## src/rtl/load_store_unit.sv

```systemverilog
// load_store_unit: initiator side of the CPU data-memory interface.
// Takes one load/store from the execute stage, forms the effective address,
// validates size/alignment, pulses one memory strobe, then returns the
// extended read word with a done pulse.
// Optional build macro: LSU_MISALIGN_TRAP_EN (reject misaligned accesses
// instead of force-aligning them).
module load_store_unit #(
  parameter int ADDR_W = 8
) (
  input  logic              clk,
  input  logic              reset,
  input  logic              req_valid,
  output logic              req_ready,
  input  logic              req_store,
  input  logic [2:0]        req_funct,
  input  logic [31:0]       req_base,
  input  logic [11:0]       req_offset,
  input  logic [31:0]       req_wdata,
  output logic              done,
  output logic              err,
  output logic [31:0]       load_data,
  output logic [ADDR_W-1:0] mem_addr,
  output logic [31:0]       mem_write_data,
  output logic              mem_read,
  output logic              mem_write,
  output logic              signed_unsigned,
  output logic [1:0]        mem_size,
  input  logic [31:0]       mem_read_data
);

  typedef enum logic [1:0] {
    IDLE    = 2'd0,
    ISSUE   = 2'd1,
    CAPTURE = 2'd2,
    RESP    = 2'd3
  } state_t;

  state_t            state_q, state_d;
  logic              store_q, store_d;
  logic              su_q, su_d;
  logic [1:0]        size_q, size_d;
  logic [ADDR_W-1:0] addr_q, addr_d;
  logic [31:0]       wdata_q, wdata_d;
  logic              mem_read_q, mem_read_d;
  logic              mem_write_q, mem_write_d;
  logic              done_q, done_d;
  logic              err_q, err_d;
  logic [31:0]       load_data_q, load_data_d;

  logic [31:0]       ea_full_s;
  logic [ADDR_W-1:0] ea_s;
  logic [ADDR_W-1:0] ea_final_s;
  logic              illegal_s;
  logic              misaligned_s;
  logic              reject_s;
  logic              unused_ea_s;

  // Byte/half results are sign- or zero-extended to 32 bits; words pass through.
  function automatic logic [31:0] extend_load(input logic [31:0] word,
                                              input logic [1:0]  size,
                                              input logic        is_unsigned);
    logic [31:0] result;
    case (size)
      2'b01:   result = {{24{~is_unsigned & word[7]}}, word[7:0]};
      2'b10:   result = {{16{~is_unsigned & word[15]}}, word[15:0]};
      default: result = word;
    endcase
    return result;
  endfunction

  assign ea_full_s   = req_base + {{20{req_offset[11]}}, req_offset};
  assign ea_s        = ea_full_s[ADDR_W-1:0];
  // Address bits above ADDR_W are dropped: the sum wraps silently.
  assign unused_ea_s = ^ea_full_s[31:ADDR_W];

  // Classify the incoming request: illegal size code, misalignment, final address.
  always_comb begin
    illegal_s    = (req_funct[1:0] == 2'b00) ||
                   (req_funct[2] && (req_funct[1:0] == 2'b11));
    misaligned_s = 1'b0;
    if (req_funct[1:0] == 2'b10) begin
      misaligned_s = ea_s[0];
    end else if (req_funct[1:0] == 2'b11) begin
      misaligned_s = (ea_s[1:0] != 2'b00);
    end else begin
      misaligned_s = 1'b0;
    end
`ifdef LSU_MISALIGN_TRAP_EN
    ea_final_s = ea_s;
    reject_s   = illegal_s || misaligned_s;
`else
    ea_final_s = ea_s;
    if (misaligned_s && (req_funct[1:0] == 2'b10)) begin
      ea_final_s[0] = 1'b0;
    end else if (misaligned_s) begin
      ea_final_s[1:0] = 2'b00;
    end else begin
      ea_final_s = ea_s;
    end
    reject_s = illegal_s;
`endif
  end

  // Next-state and registered-output logic for the access sequencer.
  always_comb begin
    state_d     = state_q;
    store_d     = store_q;
    su_d        = su_q;
    size_d      = size_q;
    addr_d      = addr_q;
    wdata_d     = wdata_q;
    mem_read_d  = 1'b0;
    mem_write_d = 1'b0;
    done_d      = 1'b0;
    err_d       = 1'b0;
    load_data_d = load_data_q;
    case (state_q)
      IDLE: begin
        if (req_valid) begin
          store_d = req_store;
          su_d    = req_funct[2];
          size_d  = req_funct[1:0];
          addr_d  = ea_final_s;
          wdata_d = req_wdata;
          if (reject_s) begin
            state_d = RESP;
            done_d  = 1'b1;
            err_d   = 1'b1;
          end else begin
            state_d     = ISSUE;
            mem_read_d  = ~req_store;
            mem_write_d = req_store;
          end
        end else begin
          state_d = IDLE;
        end
      end
      ISSUE: begin
        if (store_q) begin
          state_d = RESP;
          done_d  = 1'b1;
        end else begin
          state_d = CAPTURE;
        end
      end
      CAPTURE: begin
        state_d     = RESP;
        done_d      = 1'b1;
        load_data_d = extend_load(mem_read_data, size_q, su_q);
      end
      RESP: begin
        state_d = IDLE;
      end
      default: begin
        state_d = IDLE;
      end
    endcase
  end

  // State and output registers with synchronous reset.
  always_ff @(posedge clk) begin
    if (reset) begin
      state_q     <= IDLE;
      store_q     <= 1'b0;
      su_q        <= 1'b0;
      size_q      <= 2'b00;
      addr_q      <= '0;
      wdata_q     <= 32'h0000_0000;
      mem_read_q  <= 1'b0;
      mem_write_q <= 1'b0;
      done_q      <= 1'b0;
      err_q       <= 1'b0;
      load_data_q <= 32'h0000_0000;
    end else begin
      state_q     <= state_d;
      store_q     <= store_d;
      su_q        <= su_d;
      size_q      <= size_d;
      addr_q      <= addr_d;
      wdata_q     <= wdata_d;
      mem_read_q  <= mem_read_d;
      mem_write_q <= mem_write_d;
      done_q      <= done_d;
      err_q       <= err_d;
      load_data_q <= load_data_d;
    end
  end

  assign req_ready       = (state_q == IDLE);
  assign done            = done_q;
  assign err             = err_q;
  assign load_data       = load_data_q;
  assign mem_addr        = addr_q;
  assign mem_write_data  = wdata_q;
  assign mem_read        = mem_read_q;
  assign mem_write       = mem_write_q;
  assign signed_unsigned = su_q;
  assign mem_size        = size_q;

endmodule
```

## config.mk

```make
export PLATFORM = asap7
export DESIGN_NAME = load_store_unit
export DESIGN_NICKNAME = d
export VERILOG_FILES = /design/src/rtl/load_store_unit.sv
export SDC_FILE = /design/constraint.sdc
export NUM_CORES = 1
export LEC_CHECK = 0
export ABC_AREA = 1
export BUFFER_PORTS_ARGS = -buffer_cell BUFx2_ASAP7_75t_R
export CAP_MARGIN = 40
export CORE_MARGIN = 1.5
export CORE_UTILIZATION = 45
export CORNER = BC
export CTS_BUF_LIST = BUFx4_ASAP7_75t_R BUFx8_ASAP7_75t_R
export CTS_CLUSTER_SIZE = 24
export DETAILED_ROUTE_END_ITERATION = 10
export PLACE_DENSITY = 0.85
export SKIP_LAST_GASP = 1
export SLEW_MARGIN = 15
export SYNTH_ARGS = -nofsm -noshare
export SYNTH_HDL_FRONTEND = slang
export SYNTH_SLANG_ARGS = --single-unit
```

## constraint.sdc

```tcl
# times in ps, capacitances in fF
create_clock -name clk -period 230 [get_ports clk]
set_input_delay 46 -clock clk [delete_from_list [all_inputs] [get_ports clk]]
set_output_delay 46 -clock clk [all_outputs]
set_load 2 [all_outputs]
```

==> out/metrics.csv, run 1 <==
metric,value,unit
fin_skew,2.71,ps
initial_core_util,46.6,%
p_per_area,22000,nW/um2
rsz0062_at_grt,false,
synth_fa_ha_area_share,0.602,%
synthToLayoutAreaGrowth,26.4,%
h-tree-depth,3,
wl_m3,564,um
synth_compound_area_share,32.2,%
yosysTopAreaCell,DFFHQNx1,
holdPathStages,2,
worst_slew_margin_rel,74.6,%
drt_wl_total,1270,um
synth_top_area_share,42.9,%
post_drt_via_cell_ratio,6.21,
drv_slew,0,
nFillCells,623,
cts_buffers,9,
maxCapViolCount,0,
yosysSeqAreaShare,42.9,%
first_pass_iters,3,
clock_power_share,20.4,%
rr_endpoint,load_data[28],
synth_comb_area_leader,compound AO/OA/AOI/OAI gates,
yosys-top-cells-count,"INVx1, OA21x2, DFFHQNx1",
die_h,14.1,um
gp_congestion,0.540,
clkTransAtPathRegs,18,ps
synth_simple_gate_area_share,9.68,%
post-route-drc-count,0,
vias,4158,
r2r-start,mem_size[0],
wl_per_cell,1.90,um
cts_setup_buffers,0,
switching_share,31.8,%
cts_hold_buffers,0,
antenna_cells,0,
grt_pass1_vias,4153,
cts_root_buf,BUFx4,
ys_seq_elements,82,
cts_tree,built,
p_seq_share,45.5,%
avgSynthCellArea,0.132,um2
worst_slew_pin_slew,81.4,ps
worst_slack,24.5,ps
finalSetupViolations,0,
row_count,40,
die_x,14.1,um
core_region_area,120,um2
synth_cell_types,28,
cts_repair_resize_count,0,
period_share,89.4,%
p_leak,40.6,nW
async_flop_share,0,%
cp_max_fo,9,
yosys_warnings,1,
clock_path_buffers,2,
m2_length,453,um
startpoint_type,flip-flop,
yosysMostFrequentCell,INVx1,
p_int,1.06,mW
crit_type,reg -> out,
io_pins,195,
worstHoldStart,req_store,
ys.flop_type,DFFHQNx1,
combPwrFrac,34.1,%
fin_nets,701,
dr_wl_m4,111,um
place_inst,654,
p_switching,0.494,mW
dp_slack,28.6,ps
hold_viol,0,
synthCells,422,
vdd.ir_drop.worst,9.37,mV
grt_overflow,0,
max_freq,4870,MHz
drt.antenna.violating_nets,0,
holdWs,9.13,ps
die_area,200,um2
final.min_clock_period,206,ps
clk_latency,46,ps
grt_start_max_net_pins,40,
final-instance-count-excl-fill,670,
portBuffers,166,
hold_path_end,mem_write,
worst_setup_path_end_kind,primary output,
drive_above_1_share,51.4,%
yosys-top-cells-area,"DFFHQNx1, OA21x2, AOI221x1",
synthXorXnorAreaFrac,3.17,%
cp.required,184,ps
hp-class,in -> reg,
timing.reg2reg.setup_slack,46,ps
ff2ff_path_depth,5,
drt_iter0_markers,50,
cts.sinks,82,
groute.usage.overall,7.69,%
syn-cell-area,55.7,um2
tns,0,ps
critical_path_arrival,160,ps
outcome,finished clean,
hpwl,1030,um
grt_pass1_wl,1990,um
synth_nets,538,
## cell usage in the layout (no fill, tap or decap), types with 2 or more instances in the layout
cell and count:
XNOR2x2 6, INVx2 4, AOI21x1 9, XOR2x2 5
OA21x2 89, INVx1 95, OR4x1 2, BUFx4 13
DFFHQNx1 82, AND2x2 3, BUFx3 7, AND3x1 6
OAI21x1 13, AO21x1 13, NOR2x1 11, NAND2x1 28
AOI221x1 24, OR2x2 2, BUFx2 166
## sequential cells by signal (all words and copies together), names as in the netlist, 2 cells and up
register,cells
state_q,2
mem_size,2
load_data,32
mem_addr,8
mem_write_data,32
## worst max-delay path: stages, from the launching register on
cell	delay [ps]
DFFHQNx1	49
INVx1	38
BUFx2	25
## routing by layer
metal | GRT usage, % | vias to the layer above | share of wire [%]
M2 | 15.2 | 2111 | 36
M3 | 14.3 | 244 | 44
M6 | 0 | 0 | 0
M1 | - | 1688 | -
M5 | 5.53 | 0 | 11
M4 | 3.03 | 115 | 8.7
M7 | 0 | - | 0
## layout make-up
type                            count  area (um2)  share of cell area, %
Inverter                           98        4.42                   6.27
Clock buffer                       13        1.33                   1.88
Sequential cell                    82        23.9                   33.9
Clock inverter                      3       0.190                  0.269
Timing Repair Buffer              174        12.9                   18.3
Multi-Input combinational cell    220        25.4                   36.1
Tap cell                           80        2.33                   3.31
## cells by family (layout without fill, tap and decap cells)
group                    count (synthesis)  in the layout
XOR/XNOR                                11             11
buffers and inverters                  120            288
flip-flops                              82             82
AO/OA/AOI/OAI                          150            150
AND/OR/NAND/NOR                         57             57
adder cells (fa/ha/maj)                  2              2
## stage by stage
step	util [%]	instance area (um2)	total power, mW
6_report	58.9	70.5	1.55
5_1_grt	58.9	70.5	1.60
4_1_cts	58.9	70.5	1.56
3_5_place_dp	57.7	68.9	1.26
3_3_place_gp	57.7	68.9	1.25
2_1_floorplan	-	55.7	1.11
## worst max path at each step
stage                     start           to  slack (ps)  cells past startpoint
floorplan           req_base[0]  mem_addr[4]          50                      7
global placement    req_base[0]  mem_addr[4]          30                      8
detailed placement  req_base[0]  mem_addr[4]          29                      8
CTS                 mem_size[1]  mem_size[1]          21                      2
global route        mem_size[1]  mem_size[1]          15                      2
finish              mem_size[1]  mem_size[1]          24                      2
## power groups by stage
stage	logic (mW)	clock network, mW	registers, mW
after floorplan	0.391	0	0.720
after global placement	0.527	0	0.725
after global routing	0.558	0.335	0.709
final	0.530	0.316	0.706
after CTS	0.536	0.320	0.707
after detailed placement	0.534	0	0.726
(Power assumes the default switching activity.)
==> inputs of run 2 (changes only) <==
--- a/config.mk
+++ b/config.mk
@@ -9,12 +9,13 @@
 export BUFFER_PORTS_ARGS = -buffer_cell BUFx2_ASAP7_75t_R
 export CAP_MARGIN = 40
 export CORE_MARGIN = 1.5
-export CORE_UTILIZATION = 45
+export CORE_UTILIZATION = 54
 export CORNER = BC
 export CTS_BUF_LIST = BUFx4_ASAP7_75t_R BUFx8_ASAP7_75t_R
 export CTS_CLUSTER_SIZE = 24
 export DETAILED_ROUTE_END_ITERATION = 10
-export PLACE_DENSITY = 0.85
+export MAX_ROUTING_LAYER = M5
+export PLACE_DENSITY = 0.95
 export SKIP_LAST_GASP = 1
 export SLEW_MARGIN = 15
 export SYNTH_ARGS = -nofsm -noshare
==> constraint.sdc (replaced) <==
# times in ps, capacitances in fF
create_clock -name clk -period 247 [get_ports clk]
set_input_delay 49.4 -clock clk [delete_from_list [all_inputs] [get_ports clk]]
set_output_delay 49.4 -clock clk [all_outputs]
set_load 2 [all_outputs]
==> out/metrics.csv, run 2 (same netlist as run 1, synthesis figures left out) <==
metric,value,unit,change
drv_slew,0,,unchanged
die_area,173,um2,was 200 um2
cts_hold_buffers,0,,unchanged
post-route-drc-count,0,,unchanged
die_h,13.2,um,was 14.1 um
cp.required,198,ps,was 184 ps
tns,0,ps,unchanged
period_share,87.0,%,
crit_slowest_cell,DFFHQNx1,,unchanged
io_pins,195,,unchanged
worst_slack,32.2,ps,was 24.5 ps
cts_tree,built,,unchanged
h-tree-depth,3,,unchanged
worst_setup_path_end_kind,primary output,,unchanged
gp_congestion,0.562,,was 0.540
drive_above_1_share,51.4,%,unchanged
vias,4194,,was 4158
fin_skew,3.39,ps,was 2.71 ps
final_cell_mix,"BUFx2, INVx1, OA21x2",,unchanged
die_x,13.2,um,was 14.1 um
layout_commonest_cell,BUFx2,,unchanged
antenna_cells,0,,unchanged
max_stage_delay,51,ps,was 49 ps
critical_path_arrival,165,ps,was 160 ps
ff2ff_path_depth,5,,unchanged
cts_repair_resize_count,0,,unchanged
core_region_area,101,um2,was 120 um2
hpwl,1030,um,about the same
dr_wl_m4,99,um,was 111 um
groute.usage.overall,11.8,%,was 7.69%
holdPathStages,2,,unchanged
grt_pass1_vias,4322,,was 4153
wl_m3,594,um,was 564 um
synthToLayoutAreaGrowth,26.2,%,was 26.4%
grt_overflow,0,,unchanged
hp-class,in -> reg,,unchanged
p_leak,40.6,nW,about the same
worst_slew_pin_slew,87.3,ps,was 81.4 ps
clock_path_buffers,2,,unchanged
post_drt_via_cell_ratio,6.32,,was 6.21
cts_root_buf,BUFx4,,unchanged
drt.antenna.violating_nets,0,,unchanged
hold_viol,0,,unchanged
wl_per_cell,1.93,um,was 1.90 um
max_freq,4650,MHz,
rsz0062_at_grt,false,,unchanged
clkTransAtPathRegs,19,ps,was 18 ps
startpoint_type,flip-flop,,unchanged
row_count,37,,was 40
crit_type,reg -> out,,unchanged
worst_slew_margin_rel,72.7,%,was 74.6%
nFillCells,494,,was 623
fin_nets,701,,unchanged
final.min_clock_period,215,ps,
maxCapViolCount,0,,unchanged
vdd.ir_drop.worst,7.47,mV,was 9.37 mV
initial_core_util,55.2,%,was 46.6%
p_per_area,20700,nW/um2,was 22000 nW/um2
drt_iter0_markers,83,,was 50
cts.sinks,82,,unchanged
outcome,finished clean,,unchanged
grt_pass1_wl,2060,um,was 1990 um
m2_length,443,um,was 453 um
dp_slack,40.0,ps,was 28.6 ps
drt_wl_total,1280,um,was 1270 um
cp_max_fo,9,,unchanged
portBuffers,166,,unchanged
clk_latency,47,ps,was 46 ps
first_pass_iters,3,,unchanged
finalSetupViolations,0,,unchanged
grt_start_max_net_pins,40,,unchanged
worstPathCellList,INVx1 -> BUFx2,,unchanged
cts_setup_buffers,0,,unchanged
cts_buffers,9,,unchanged
-- run 2: per-layer routing --
metal	GRT usage, %	vias to the layer above	share of wire (%)
M1	-	1688	-
M2	17.3	2135	35
M3	17.7	249	46
M4	3.15	122	7.7
M5	6.48	0	11
M6	-	0	0
M7	-	-	0
-- run 2: worst paths after layout --
kind                        end   startpoint  slack (ps)
setup / recovery    mem_size[1]  mem_size[1]          32
hold / removal        mem_write    req_store          12
setup reg to reg  load_data[29]  mem_size[0]          50
hold reg to reg         store_q      store_q          36
-- run 2: critical path, delay by kind of cell (launching register included) --
kind                   cells  cell delay (ps)
buffers and inverters      2               65
DFF                        1               51
-- run 2: metrics by stage --
stage	cell area (um2)	util [%]	hold WS [ps]	cells	total power [mW]
floorplan	55.7	-	34.4	422	1.03
global placement	68.8	68.2	35.9	648	1.16
detailed placement	68.8	68.2	36.4	648	1.17
CTS	70.3	69.7	11.2	664	1.46
global route	70.3	69.7	9.42	664	1.50
finish	70.3	69.7	12.4	664	1.45
-- run 2: where the power goes --
group	leakage (nW)	switching, mW	internal [mW]	total, mW
Sequential	13.3	0.0401	0.618	0.658
Clock	1.14	0.176	0.124	0.300
Combinational	26.2	0.257	0.237	0.494
-- run 2: area by class of cell --
class | instances | area (um2) | share of cell area (%)
Sequential cell | 82 | 23.9 | 34.0
Timing Repair Buffer | 174 | 12.9 | 18.3
Clock buffer | 11 | 1.20 | 1.70
Inverter | 98 | 4.42 | 6.28
Clock inverter | 5 | 0.350 | 0.498
Tap cell | 74 | 2.16 | 3.07
Multi-Input combinational cell | 220 | 25.4 | 36.1
